### config.mk
export PLATFORM = asap7
export DESIGN_NAME = sample_reader_flat
export DESIGN_NICKNAME = d
export VERILOG_FILES = /design/src/rtl/sample_reader_pkg.sv /design/src/rtl/sample_reader_if.sv /design/src/rtl/sample_prefetch_fifo.sv /design/src/rtl/sample_reader.sv /design/src/flat_wrapper.sv
export SDC_FILE = /design/constraint.sdc
export NUM_CORES = 1
export LEC_CHECK = 0
export BUFFER_PORTS_ARGS = -buffer_cell BUFx2_ASAP7_75t_R
export CORE_MARGIN = 1
export CORE_UTILIZATION = 30
export CORNER = BC
export DETAILED_ROUTE_END_ITERATION = 10
export GPL_TIMING_DRIVEN = 0
export PLACE_DENSITY = 0.64
export RECOVER_POWER = 100
export SLEW_MARGIN = 20
export SYNTH_ARGS = -nofsm -noshare
export SYNTH_HDL_FRONTEND = slang
export SYNTH_SLANG_ARGS = --single-unit
export TNS_END_PERCENT = 5
### constraint.sdc
# times in ps, capacitances in fF
create_clock -name clock -period 210 [get_ports clock]
set_input_delay 52.5 -clock clock [delete_from_list [all_inputs] [get_ports clock]]
set_output_delay 52.5 -clock clock [all_outputs]
set_load 1 [all_outputs]
### src/rtl/sample_reader_pkg.sv
// Shared constants and address helpers for the sample buffer.
// The write-address generator uses the same definitions.
package sample_reader_pkg;

    localparam int unsigned DEPTH     = 62500;
    localparam int unsigned LAST_ADDR = DEPTH - 1;
    localparam int unsigned ADDR_W    = 16;
    localparam int unsigned DATA_W    = 16;

    typedef logic [ADDR_W-1:0] addr_t;
    typedef logic [DATA_W-1:0] data_t;

    // Circular increment: LAST_ADDR wraps to 0, never to DEPTH.
    function automatic addr_t addr_wrap_inc(input addr_t addr);
        return (addr == addr_t'(LAST_ADDR)) ? '0 : addr + addr_t'(1);
    endfunction

endpackage

### src/rtl/sample_reader_if.sv
// Memory read port plus serializer valid/ready handshake of the sample reader.
interface sample_reader_if;
    import sample_reader_pkg::*;

    logic  mem_rd_en;
    addr_t mem_rd_addr;
    data_t mem_rd_data;
    data_t ser_data;
    logic  ser_valid;
    logic  ser_ready;

    modport master (
        output mem_rd_en,
        output mem_rd_addr,
        input  mem_rd_data,
        output ser_data,
        output ser_valid,
        input  ser_ready
    );

    modport slave (
        input  mem_rd_en,
        input  mem_rd_addr,
        output mem_rd_data,
        input  ser_data,
        input  ser_valid,
        output ser_ready
    );

endinterface

### src/rtl/sample_prefetch_fifo.sv
// Two-entry prefetch FIFO with synchronous flush; head reads as zero when empty.
module sample_prefetch_fifo
    import sample_reader_pkg::*;
(
    input  logic       clock,
    input  logic       reset,
    input  logic       flush_i,
    input  logic       push_i,
    input  data_t      push_data_i,
    input  logic       pop_i,
    output data_t      head_o,
    output logic [1:0] occ_o
);

    data_t      mem_q [2];
    data_t      mem_d [2];
    logic       wr_ptr_q, wr_ptr_d;
    logic       rd_ptr_q, rd_ptr_d;
    logic [1:0] occ_q, occ_d;
    logic       do_push, do_pop;

    assign do_push = push_i && (occ_q != 2'd2);
    assign do_pop  = pop_i && (occ_q != 2'd0);

    always_comb begin
        mem_d    = mem_q;
        wr_ptr_d = wr_ptr_q;
        rd_ptr_d = rd_ptr_q;
        occ_d    = occ_q;
        if (flush_i) begin
            wr_ptr_d = 1'b0;
            rd_ptr_d = 1'b0;
            occ_d    = 2'd0;
        end else begin
            if (do_push) begin
                mem_d[wr_ptr_q] = push_data_i;
                wr_ptr_d        = ~wr_ptr_q;
            end
            if (do_pop) begin
                rd_ptr_d = ~rd_ptr_q;
            end
            occ_d = occ_q + {1'b0, do_push} - {1'b0, do_pop};
        end
    end

    always_ff @(posedge clock) begin
        if (reset) begin
            wr_ptr_q <= 1'b0;
            rd_ptr_q <= 1'b0;
            occ_q    <= 2'd0;
        end else begin
            wr_ptr_q <= wr_ptr_d;
            rd_ptr_q <= rd_ptr_d;
            occ_q    <= occ_d;
        end
    end

    // Storage needs no reset: the head is masked while the FIFO is empty.
    always_ff @(posedge clock) begin
        mem_q <= mem_d;
    end

    assign head_o = (occ_q != 2'd0) ? mem_q[rd_ptr_q] : '0;
    assign occ_o  = occ_q;

endmodule

### src/rtl/sample_reader.sv
// Walks the circular sample buffer behind the writer, prefetching up to two words
// from single-cycle-latency memory and handing them to the serializer.
module sample_reader
    import sample_reader_pkg::*;
(
    input  logic              clock,
    input  logic              reset,
    input  logic              enable_i,
    input  addr_t             wr_addr_i,
    output logic              empty_o,
    output logic              underrun_o,
    sample_reader_if.master   bus_io
);

    addr_t      rd_addr_q, rd_addr_d;
    logic       inflight_q, inflight_d;
    logic       underrun_q, underrun_d;
    logic [1:0] occ;
    logic [2:0] slots_used;
    logic       ser_valid;
    logic       transfer;
    logic       issue;
    logic       empty;

    assign empty     = (rd_addr_q == wr_addr_i);
    assign ser_valid = (occ != 2'd0);
    assign transfer  = ser_valid && bus_io.ser_ready;

    // A slot freed by this cycle's transfer counts as free, sustaining one word per cycle.
    assign slots_used = {1'b0, occ} + {2'b00, inflight_q} - {2'b00, transfer};
    assign issue      = enable_i && !empty && (slots_used < 3'd2);

    always_comb begin
        rd_addr_d  = rd_addr_q;
        inflight_d = 1'b0;
        underrun_d = underrun_q;
        if (!enable_i) begin
            rd_addr_d  = '0;
            underrun_d = 1'b0;
        end else begin
            if (issue) begin
                rd_addr_d = addr_wrap_inc(rd_addr_q);
            end
            inflight_d = issue;
            if (bus_io.ser_ready && !ser_valid) begin
                underrun_d = 1'b1;
            end
        end
    end

    always_ff @(posedge clock) begin
        if (reset) begin
            rd_addr_q  <= '0;
            inflight_q <= 1'b0;
            underrun_q <= 1'b0;
        end else begin
            rd_addr_q  <= rd_addr_d;
            inflight_q <= inflight_d;
            underrun_q <= underrun_d;
        end
    end

    // Data returning while enable is low belongs to a flushed read and is dropped.
    sample_prefetch_fifo u_fifo (
        .clock       (clock),
        .reset       (reset),
        .flush_i     (!enable_i),
        .push_i      (inflight_q && enable_i),
        .push_data_i (bus_io.mem_rd_data),
        .pop_i       (transfer),
        .head_o      (bus_io.ser_data),
        .occ_o       (occ)
    );

    assign bus_io.mem_rd_en   = issue;
    assign bus_io.mem_rd_addr = rd_addr_q;
    assign bus_io.ser_valid   = ser_valid;
    assign empty_o            = empty;
    assign underrun_o         = underrun_q;

endmodule

### src/flat_wrapper.sv
// flat-port wrapper written by rule: the top's interface ports become plain ports
module sample_reader_flat import sample_reader_pkg::*;
  (clock, reset, enable_i, wr_addr_i, empty_o, underrun_o, bus_io_mem_rd_en, bus_io_mem_rd_addr, bus_io_mem_rd_data, bus_io_ser_data, bus_io_ser_valid, bus_io_ser_ready);
  sample_reader_if bus_io_i ();
  input  logic clock;
  input  logic reset;
  input  logic enable_i;
  input  addr_t wr_addr_i;
  output logic empty_o;
  output logic underrun_o;
  output wire logic [$bits(bus_io_i.mem_rd_en)-1:0] bus_io_mem_rd_en;
  output wire logic [$bits(bus_io_i.mem_rd_addr)-1:0] bus_io_mem_rd_addr;
  input wire logic [$bits(bus_io_i.mem_rd_data)-1:0] bus_io_mem_rd_data;
  output wire logic [$bits(bus_io_i.ser_data)-1:0] bus_io_ser_data;
  output wire logic [$bits(bus_io_i.ser_valid)-1:0] bus_io_ser_valid;
  input wire logic [$bits(bus_io_i.ser_ready)-1:0] bus_io_ser_ready;
  assign bus_io_mem_rd_en = bus_io_i.mem_rd_en;
  assign bus_io_mem_rd_addr = bus_io_i.mem_rd_addr;
  assign bus_io_i.mem_rd_data = bus_io_mem_rd_data;
  assign bus_io_ser_data = bus_io_i.ser_data;
  assign bus_io_ser_valid = bus_io_i.ser_valid;
  assign bus_io_i.ser_ready = bus_io_ser_ready;
  sample_reader u_core (.clock(clock), .reset(reset), .enable_i(enable_i), .wr_addr_i(wr_addr_i), .empty_o(empty_o), .underrun_o(underrun_o), .bus_io(bus_io_i));
endmodule
* Word level (Yosys, flattened, before mapping) *
Cells that the tools add are included.

storage, ports and cells
  input bits = 36
  memories = 0
  logic and storage cells = 46
  register bits = 54
  ROM bits = 0
  output and inout bits = 36
  latch bits = 0
  memory bits (writable) = 0

cells by class
  reduce and logical (&&, ||, !) cells = 13
  $mul = 0
  magnitude comparators = 4
  equal/unequal tests = 3
  shift operators = 0
  div/mod/pow operators = 0
  multiplexer cells = 8
  bitwise operators = 5
  add/subtract/negate cells = 5

operators by type and width
  cell                     number
  $mux W16                 6
  $bwmux W32               1
  $add A16 B1 Y16 const B  1
  $demux W16 S1            1
  $eq A16 B16 Y1           1
  $eq A16 B16 Y1 const B   1
  $logic_and A1 B1 Y1      8
  $ge A2 B2 Y1 const B     2
  $not A1 Y2               2
  $add A2 B1 Y3            1
  $lt A3 B2 Y1 const B     1
  $not A1 Y1               3
  $sub A3 B1 Y3            1
  $add A2 B1 Y2            1
  $logic_not A1 Y1         2
  $lt A2 B1 Y1 const B     1
  $ne A2 B2 Y1 const B     1
  $reduce_and A2 Y1        1
  $reduce_bool A2 Y1       1
  $reduce_or A2 Y1         1
  $sub A2 B1 Y2            1

* Logic depth before layout (Yosys ltp) *
Gate-level depths: netlist of the first run.

  word-level depth = 6
  gate-level depth with buffers = 9
  depth with buffers taken out = 7

* By module *
A second synthesis of the first run with hierarchy kept.

second synthesis, totals
  cell total of the unflattened synthesis = 357
  area total of the unflattened synthesis = 43.565 um2

modules (own cells, without submodules)
  module                cells an instance  area an instance (um2)  times used  seq. area each (um2)
  sample_prefetch_fifo  206                25.223                  1           10.498
  sample_reader         151                18.342                  1           5.249

* Worst setup path after synthesis of the first run *
Ideal clock, no wire load.

  kind = input -> output
  start = input port wr_addr_i[15]
  end = output port bus_io_mem_rd_en
  data required time = 157.5 ps
  stages on the path = 6
  path slack = -10.6 ps
  data arrival time = 168.1 ps
  path buffers = 1
  cell sequence = XOR2x2 AND4x1 AND5x1 AO21x2 INVx2 BUFx6f

on the way
  word-level cells in the longest chain between the ends = 4

RTL lines
  what                              line                 RTL
  start, declared                   flat_wrapper.sv:8    input addr_t wr_addr_i;
  $eq A16 B16 Y1                    sample_reader.sv:25  assign empty = (rd_addr_q == wr_addr_i);
  $logic_not A1 Y1                  sample_reader.sv:31  assign issue = enable_i && !empty && (slots_used < 3'd2);
  $logic_and A1 B1 Y1 (2 in a row)  sample_reader.sv:31
  end, declared                     flat_wrapper.sv:11   output wire logic [$bits(bus_io_i.mem_rd_en)-1:0] bus_io_mem_rd_en;

Every way passes these cells.

* Final worst setup path of the first run *
  start = register u_core.rd_addr_q[15], in the netlist u_core.bus_io.mem_rd_addr[15]
  end = output port bus_io_mem_rd_en

on the way
  word-level cells in the longest chain between the ends = 4

RTL lines
  what                              line                 RTL
  start, declared                   sample_reader.sv:15  addr_t rd_addr_q, rd_addr_d;
  start signal, assigned            sample_reader.sv:57  rd_addr_q <= rd_addr_d;
  $eq A16 B16 Y1                    sample_reader.sv:25
  $logic_not A1 Y1                  sample_reader.sv:31
  $logic_and A1 B1 Y1 (2 in a row)  sample_reader.sv:31

Every way passes these cells.

==> results of run 1 <==
[Yosys cell counts (all sizes together) (4+ instances only)]
cell type / count
XNOR2: 4
AND4: 5
OAI21: 7
OR3: 12
XOR2: 16
DFFHQN: 54
OA21: 8
OR5: 4
BUF: 17
AND3: 11
NOR2: 17
OA211: 17
NAND2: 24
AND2: 26
INV: 42
AOI21: 5
AO21: 40
[timing repair]
item                                    4_1_cts  5_1_grt
endpoints found under the setup margin       33       33
setup buffers                                 8        2
pin swaps                                    18        7
gates resized for setup                      36        8
hold buffers                                  0        0
[cell type report]
type | instances | area [µm²]
Buffer | 17 | 1.88
Clock buffer | 6 | 0.948
Clock inverter | 2 | 0.423
Fill cell | 656 | 80.5
Inverter | 42 | 1.85
Multi-Input combinational cell | 210 | 21.7
Sequential cell | 54 | 15.8
Tap cell | 84 | 2.45
Timing Repair Buffer | 79 | 6.11
[power groups by stage]
stage | logic, mW | registers [mW] | clock network, mW
2_1_floorplan | 0.103 | 0.479 | 0
3_3_place_gp | 0.131 | 0.480 | 0
3_5_place_dp | 0.132 | 0.480 | 0
4_1_cts | 0.139 | 0.465 | 0.279
5_1_grt | 0.146 | 0.467 | 0.289
6_report | 0.138 | 0.465 | 0.274
[kinds of logic (layout without fill, tap and decap cells)]
kind of cell    count (synthesis)  count (layout)  synth area share
xor+xnor                       20              20            0.0800
simple gates                  109             109             0.251
buf+inv                        59             146            0.0782
flops                          54              54             0.388
compound gates                 81              81             0.203
[placed cells by master (no fill, tap or decap), types with 2 or more instances in the layout]
cell type | netlist | layout
DFFHQNx1 | 54 | 49
AND4x1 | 4 | 4
AO32x2 | 2 | 2
OAI21x1 | 7 | 7
OA21x2 | 8 | 8
AND5x1 | 2 | 2
AOI21x1 | 5 | 5
OR2x2 | 3 | 3
OR5x1 | 4 | 3
OR3x1 | 11 | 11
OA211x2 | 17 | 17
BUFx6f | 1 | 7
XNOR2x2 | 3 | 3
AND3x1 | 10 | 10
XOR2x2 | 14 | 14
NAND2x1 | 24 | 24
BUFx4 | 0 | 5
INVx1 | 41 | 41
AND2x2 | 26 | 26
XOR2x1 | 2 | 2
NOR2x1 | 16 | 16
OR4x1 | 3 | 3
BUFx3 | 1 | 20
DFFHQNx2 | 0 | 5
AO21x1 | 39 | 39
BUFx2 | 15 | 68
[registers in the layout, summed over array words and instances (netlist names)]
register	count
u_core.u_fifo.mem_q	32
u_core.u_fifo.wr_ptr_q	1
u_core.u_fifo.occ_o	2
u_core.underrun_o	1
u_core.u_fifo.rd_ptr_q	1
u_core.bus_io.mem_rd_addr	16
u_core.inflight_q	1
[worst max-delay path by stage]
stage / endpoint / from
after floorplan: bus_io_mem_rd_en / u_core.bus_io.mem_rd_addr[9]
after global placement: bus_io_mem_rd_en / wr_addr_i[15]
after detailed placement: bus_io_mem_rd_en / wr_addr_i[7]
after CTS: bus_io_mem_rd_en / u_core.bus_io.mem_rd_addr[15]
after global routing: bus_io_mem_rd_en / u_core.bus_io.mem_rd_addr[7]
final: bus_io_mem_rd_en / u_core.bus_io.mem_rd_addr[15]
[worst reg2reg max path, stage delays in order, from the launching register on]
cell,delay [ps]
DFFHQNx1,44
BUFx2,18
BUFx3,14
OR2x2,21
OR3x1,27
OR5x2,43
NOR2x2,13
AND3x1,18
AO32x2,20
[routing by layer]
layer	vias up	global-route usage	wire length [µm]
M4	36	0.0317	102
M2	1639	0.132	352
M3	178	0.113	398
M1	1241	-	-
M6	0	0	0
M5	0	0.0192	34
M7	-	0	0
[per-stage QoR]
step           power (mW)   util
6_report            0.877  0.389
5_1_grt             0.902  0.389
4_1_cts             0.882  0.387
3_5_place_dp        0.613  0.365
3_3_place_gp        0.611  0.365
2_1_floorplan       0.581      -
==> impl_metrics.toml, run 1 <==
[critical_path]
cpPeakStageDelay_ps = 46
worst-path-buf-inv = 3
path_class = "flip-flop to output pin"
cp.depth = 7
rrSetupSlack_ps = -14
crit_top_cell = "BUFx6f"
rr_endpoint = "u_core.bus_io.mem_rd_addr[14]"
end_kind = "output pin"
r2r_start = "u_core.bus_io.mem_rd_addr[4]"
cpLargestDelayFamily = "simple AND/OR/NAND/NOR gates"
crit_fanout = 3
reg2reg_depth = 8
worst_setup_path_start_kind = "flip-flop"
arrival_ps = 220
crit_chain = "XOR2x2, AND4x1, AND5x1, AO21x2, INVx2, BUFx6f, BUFx6f"
crit_required_ps = 158
cpMaxStageDelayCell = "DFFHQNx1"

[place]
dp_hpwl_um = 663
placement.io_buffers = 69
dp.cells = 476
dpl_worst_slack_ps = -45.9
placed_cell_area_um2 = 48.1
place.gp.congestion = 0.511

[logic_synthesis]
ys_seq_elements = 54
synthDominantCellAreaShare = 0.388
netlist.top_cell.by_area = "DFFHQNx1"
synthArstFlopShare = 0
synthCells = 323
synth_ff_type = "DFFHQNx1"
yosysUniqueCellTypes = 35
syn_nets = 359
syn-cell-area_um2 = 40.6
syn_avg_cell_area_um2 = 0.126
ys_seq_area_frac = 0.388
yosys-top-cells-area = "DFFHQNx1 39%, AO21x1 8.4%, AND2x2 5.6%"
yosysWarnings = 1

[finish]
layout-drive-gt1-share = 0.463
instances_no_fill = 494
final_cell_area_um2 = 51.2
antenna_cells = 0
area_delta_synth_final_pct = 26.0
fin_nets = 445

[routing]
drt_wl_total_um = 887
drt-wirelength-per-cell_um = 1.80
via_per_inst = 6.26
ant_nets = 0
first_pass_iters = 4
route.detailed.drc = 0
vias = 3094
initialDrtViolationCount = 62

[timing]
fmax_mhz = 3670
worst_pin_slew_ps = 50.4
setup-violations-final = 29
period_needed_ps = 273
worst_hold_slack_ps = 17.8
slew_violations = 0
slew_headroom = 0.842
final.setup.tns_ps = -743
clock_skew_ps = 3.65
min_period_over_period = 1.30
rsz0062_at_grt = "true"
fin_ws_ps = -62.8
hold_viol_final = 0

[floorplan]
fp.coreArea_um2 = 132
die_height_um = 13.6
die_w_um = 13.6
die_area_um2 = 186
rows = 42
io_pins = 72
start_util = 0.309

[hold_path]
hold_class = "input pin to flip-flop"
min_path_cells = 2
hold_end = "u_core.u_fifo.mem_q[29]"
hold_start = "bus_io_mem_rd_data[13]"

[power_and_ir_drop]
power_frac_comb = 0.158
switching_share = 0.259
power_switching_mw = 0.227
max-vdd-ir-drop_mv = 4.24
powerDensity_nw_per_um2 = 17100
p_clk_frac = 0.312
intPower_mw = 0.650
seqPwrFrac = 0.530
p_leak_nw = 35.9

[global_route]
grt_overflow_total = 0
grt_max_degree = 19
grt_pass1_wl_mm = 1.40
grt_pass1_vias = 2945
grt_usage = 0.0604

[cts]
clk_pin_slew_ps = 24
cts_max_level = 2
clock-root-buffer = "BUFx4"
cts_made_buffers = 5
cts_max_path_buffers = 2
insertion_delay_ps = 47
cts_tree = "built"
clock_sinks = 54

[outcome]
status = "complete, but fails checks"
violations = "negative setup slack"

[run]
maxCapViolCount = 0
No activity file was read; power rests on OpenSTA's default activity.
==> run 2: changes to the inputs <==
--- a/config.mk
+++ b/config.mk
@@ -11,8 +11,9 @@
 export CORNER = BC
 export DETAILED_ROUTE_END_ITERATION = 10
 export GPL_TIMING_DRIVEN = 0
-export PLACE_DENSITY = 0.64
+export PLACE_DENSITY = 0.62
 export RECOVER_POWER = 100
+export SKIP_CTS_REPAIR_TIMING = 1
 export SLEW_MARGIN = 20
 export SYNTH_ARGS = -nofsm -noshare
 export SYNTH_HDL_FRONTEND = slang
==> constraint.sdc (replaced) <==
# times in ps, capacitances in fF
create_clock -name clock -period 314 [get_ports clock]
set_input_delay 78.5 -clock clock [delete_from_list [all_inputs] [get_ports clock]]
set_output_delay 78.5 -clock clock [all_outputs]
set_load 1 [all_outputs]
==> run 2 against run 1 <==
Effect of this change:
- utilization shrank 0.59 points
- hold slack gained 26 ps
- combinational power shrank 35%
- global-route usage grew 0.068 points
- sequential power shrank 33%
- the flow now finishes without violations
- clock power shrank 19%
- clock skew grew 0.089 ps
- cell area shrank 1.5%
- first-iteration DRC count shrank 29%
- sequential cell count is the same
- setup slack gained 72 ps
- critical path depth shrank 1
==> impl_metrics.toml, run 2 (same netlist as run 1, synthesis figures left out) <==
[floorplan]
io_pins = 72
die_area_um2 = 186
rows = 42
fp.coreArea_um2 = 132
die_w_um = 13.6
die_height_um = 13.6
start_util = 0.309

[routing]
wl_m4_um = 98
wl_m3_um = 396
vias = 3087
drt-wirelength-per-cell_um = 1.80
drt_wl_total_um = 886
initialDrtViolationCount = 44
via_per_inst = 6.27
route.detailed.drc = 0
wl_m2_um = 356
ant_nets = 0
first_pass_iters = 2

[global_route]
grt_overflow_total = 0
grt_max_degree = 19
grt_pass1_wl_mm = 1.42
grt_pass1_vias = 3019
grt_usage = 0.0611

[finish]
layout-drive-gt1-share = 0.451
fill_cells = 655
final_core_util = 0.383
layout_common_cells = "90 x BUFx2, 51 x DFFHQNx1, 41 x INVx1"
final_common_cell = "BUFx2"
multi_input_area_um2 = 21.7
antenna_cells = 0
final_cell_area_um2 = 50.4
regMostFlops = "u_core.u_fifo.mem_q"
area_delta_synth_final_pct = 24.1
largest_register_ffs = 32
fin_nets = 443
seqCellArea_um2 = 15.8

[cts]
cts_max_path_buffers = 2
cts_tree = "built"
insertion_delay_ps = 46
clk_pin_slew_ps = 25
cts_max_level = 2
cts_made_buffers = 5
clock_sinks = 54
clock-root-buffer = "BUFx4"

[timing]
fmax_mhz = 3280
min_period_over_period = 0.970
setup-violations-final = 0
final.setup.tns_ps = 0
clock_skew_ps = 3.73
hold_viol_final = 0
slew_violations = 0
slew_headroom = 0.855
worst_pin_slew_ps = 46.5
period_needed_ps = 305
rsz0062_at_grt = "false"

[critical_path]
crit_required_ps = 236
arrival_ps = 226
path_class = "flip-flop to output pin"
crit_fanout = 8
worst_setup_path_start_kind = "flip-flop"
end_kind = "output pin"

[hold_path]
hold_class = "input pin to flip-flop"

[power_and_ir_drop]
p_leak_nw = 33.7
max-vdd-ir-drop_mv = 3.37
powerDensity_nw_per_um2 = 12400
p_total_mw = 0.623

[place]
placement.io_buffers = 69
place.gp.congestion = 0.505
placed_cell_area_um2 = 48.1
dp_hpwl_um = 672

[run]
maxCapViolCount = 0

[outcome]
status = "finished clean"
-- run 2: cell types whose count changed in the layout (fill, tap and decap cells not counted), moves of 2 or more --
cell / before / now
BUFx2: 68 / 90
BUFx3: 20 / 4
BUFx6f: 7 / 0
DFFHQNx1: 49 / 51
DFFHQNx2: 5 / 3
-- run 2: through the flow --
step / setup WS (ps) / instances / hold WS [ps]
2_1_floorplan: 41.4 / 323 / 42.6
3_3_place_gp: 3.92 / 476 / 44.6
6_report: 9.47 / 492 / 44.0
3_5_place_dp: 4.08 / 476 / 44.5
4_1_cts: -11.7 / 484 / 43.0
5_1_grt: 1.26 / 492 / 42.6
-- run 2: critical path, cell delays in order (launching register included) --
cell      delay (ps)
DFFHQNx1          51
XOR2x2            30
AND4x1            22
AND5x2            24
AO21x2            23
INVx4             10
BUFx2             16
-- run 2: metal layers --
layer	global-route usage	vias to the layer above	part of all wire
M1	-	1240	-
M2	0.136	1652	0.40
M3	0.113	160	0.45
M4	0.0315	35	0.11
M5	0.0190	0	0.038
M6	0	0	0
M7	0	-	0
-- run 2: where the power goes --
part / switching, mW / leakage (nW) / internal [mW]
clock network: 0.0961 / 1.39 / 0.126
registers: 0.0158 / 8.86 / 0.295
logic: 0.0393 / 23.4 / 0.0506
total: 0.151 / 33.7 / 0.472
-- run 2: layout make-up --
| class | count | area share |
|---|---|---|
| buffer | 16 | 0.0231 |
| sequential | 54 | 0.313 |
| tap | 84 | 0.0486 |
| clock buffer | 7 | 0.0275 |
| timing repair buffer | 78 | 0.114 |
| multi-input combinational | 210 | 0.430 |
| clock inverter | 1 | 0.00636 |
| inverter | 42 | 0.0373 |
-- run 2: worst paths after layout --
check / start / to / slack (ps) / depth (start not counted)
hold / removal: bus_io_mem_rd_data[11] / u_core.u_fifo.mem_q[27] / 44 / 2
hold reg to reg: u_core.u_fifo.mem_q[2] / u_core.u_fifo.mem_q[2] / 46 / 2
setup reg to reg: u_core.bus_io.mem_rd_addr[1] / u_core.bus_io.mem_rd_addr[14] / 81 / 7
setup / recovery: u_core.bus_io.mem_rd_addr[4] / bus_io_mem_rd_en / 9 / 6
==> run 3: changes to the inputs <==
--- a/config.mk
+++ b/config.mk
@@ -9,8 +9,10 @@
 export CORE_MARGIN = 1
 export CORE_UTILIZATION = 30
 export CORNER = BC
+export CTS_CLUSTER_SIZE = 8
 export DETAILED_ROUTE_END_ITERATION = 10
 export GPL_TIMING_DRIVEN = 0
+export MAX_ROUTING_LAYER = M5
 export PLACE_DENSITY = 0.62
 export RECOVER_POWER = 100
 export SKIP_CTS_REPAIR_TIMING = 1
==> run 3 against run 2 <==
Effect of this change:
- fmax hardly changed
- combinational power hardly changed
- hold slack better by 0.26 ps
- highest routed layer unchanged
- sequential power hardly changed
- cell area stayed put
- non-clock buffer count stayed put
==> impl_metrics.toml, run 3 (same netlist as run 1, synthesis figures left out) <==
[critical_path]
cp.depth = 6
reg2reg_depth = 7
cpMaxStageDelayCell = "DFFHQNx1"
cpPeakStageDelay_ps = 51
crit_chain = "XOR2x2, AND4x1, AND5x2, AO21x2, INVx4, BUFx2"
crit_required_ps = 236
crit_fanout = 8
arrival_ps = 226
worst-path-buf-inv = 2
end_kind = "output pin"
path_class = "flip-flop to output pin"
cpLargestDelayFamily = "flip-flops"
worst_setup_path_start_kind = "flip-flop"

[routing]
initialDrtViolationCount = 34
vias = 3093
route.detailed.drc = 0
drt-wirelength-per-cell_um = 1.80
via_per_inst = 6.29
drt_wl_total_um = 888
first_pass_iters = 2
ant_nets = 0

[timing]
setup-violations-final = 0
period_needed_ps = 305
slew_headroom = 0.853
min_period_over_period = 0.970
hold_viol_final = 0
worst_pin_slew_ps = 47.0
fmax_mhz = 3280
slew_violations = 0
rsz0062_at_grt = "false"
clock_skew_ps = 3.75

[finish]
largest_register_ffs = 32
final_common_cell = "BUFx2"
area_delta_synth_final_pct = 24.1
fill_cells = 655
final_core_util = 0.383
fin_nets = 443
regMostFlops = "u_core.u_fifo.mem_q"
antenna_cells = 0
layout-drive-gt1-share = 0.451
layout_common_cells = "90 x BUFx2, 51 x DFFHQNx1, 41 x INVx1"
instances_no_fill = 492

[global_route]
grt_max_degree = 19
grt_pass1_wl_mm = 1.42
grt_overflow_total = 0
grt_pass1_vias = 3015
grt_usage = 0.0794

[floorplan]
io_pins = 72
fp.coreArea_um2 = 132
die_height_um = 13.6
start_util = 0.309
die_w_um = 13.6
rows = 42
die_area_um2 = 186

[hold_path]
min_path_cells = 2
hold_class = "input pin to flip-flop"

[cts]
cts_max_level = 2
insertion_delay_ps = 46
cts_max_path_buffers = 2
clock_sinks = 54
cts_made_buffers = 5
clk_pin_slew_ps = 25
clock-root-buffer = "BUFx4"
cts_tree = "built"

[place]
dp.cells = 476
dp_hpwl_um = 672
place.gp.congestion = 0.531
placement.io_buffers = 69

[power_and_ir_drop]
powerDensity_nw_per_um2 = 12400
max-vdd-ir-drop_mv = 3.37
p_leak_nw = 33.7

[run]
maxCapViolCount = 0

[outcome]
status = "finished clean"
## run 3: worst paths after layout
path,start,to,slack [ps]
setup / recovery,u_core.bus_io.mem_rd_addr[4],bus_io_mem_rd_en,9
hold / removal,bus_io_mem_rd_data[11],u_core.u_fifo.mem_q[27],44
setup reg to reg,u_core.bus_io.mem_rd_addr[1],u_core.bus_io.mem_rd_addr[14],80
hold reg to reg,u_core.u_fifo.mem_q[0],u_core.u_fifo.mem_q[0],46
## run 3: power by group
group	leakage (nW)	switching, mW	internal [mW]
Combinational	23.4	0.0394	0.0506
Clock	1.39	0.0963	0.126
Sequential	8.86	0.0159	0.295
## run 3: final cells by class
class	instances	area [µm²]	share of cell area
Multi-Input combinational cell	210	21.7	0.430
Sequential cell	54	15.8	0.313
Timing Repair Buffer	78	5.74	0.114
Tap cell	84	2.45	0.0486
Inverter	42	1.88	0.0373
Clock buffer	7	1.39	0.0275
Buffer	16	1.17	0.0231
Clock inverter	1	0.321	0.00636
## run 3: worst register-to-register path: stages, from the launching register on
cell and delay (ps):
DFFHQNx1 43, BUFx2 20, OR3x1 34, OR3x1 31, OR5x1 48, NOR2x2 15
AND3x1 18, AO32x2 20
## run 3: metrics by stage
step / power (mW) / worst slack [ps] / TNS, ps / instance area [µm²] / hold WS [ps]
after global routing: 0.639 / 1.26 / 0 / 50.4 / 42.6
after detailed placement: 0.410 / 4.02 / 0 / 48.1 / 44.5
after CTS: 0.625 / -11.8 / -11.8 / 49.8 / 43.0
after global placement: 0.409 / 3.87 / 0 / 48.1 / 44.6
final: 0.623 / 9.43 / 0 / 50.4 / 44.3
after floorplan: 0.389 / 41.4 / 0 / 40.6 / 42.6
## run 3: metal layers
layer	vias to the layer above	GRT usage	wire length [µm]
M5	0	0.0178	32
M4	35	0.0273	88
M7	-	-	0
M3	157	0.114	396
M6	0	-	0
M1	1240	-	-
M2	1661	0.139	370
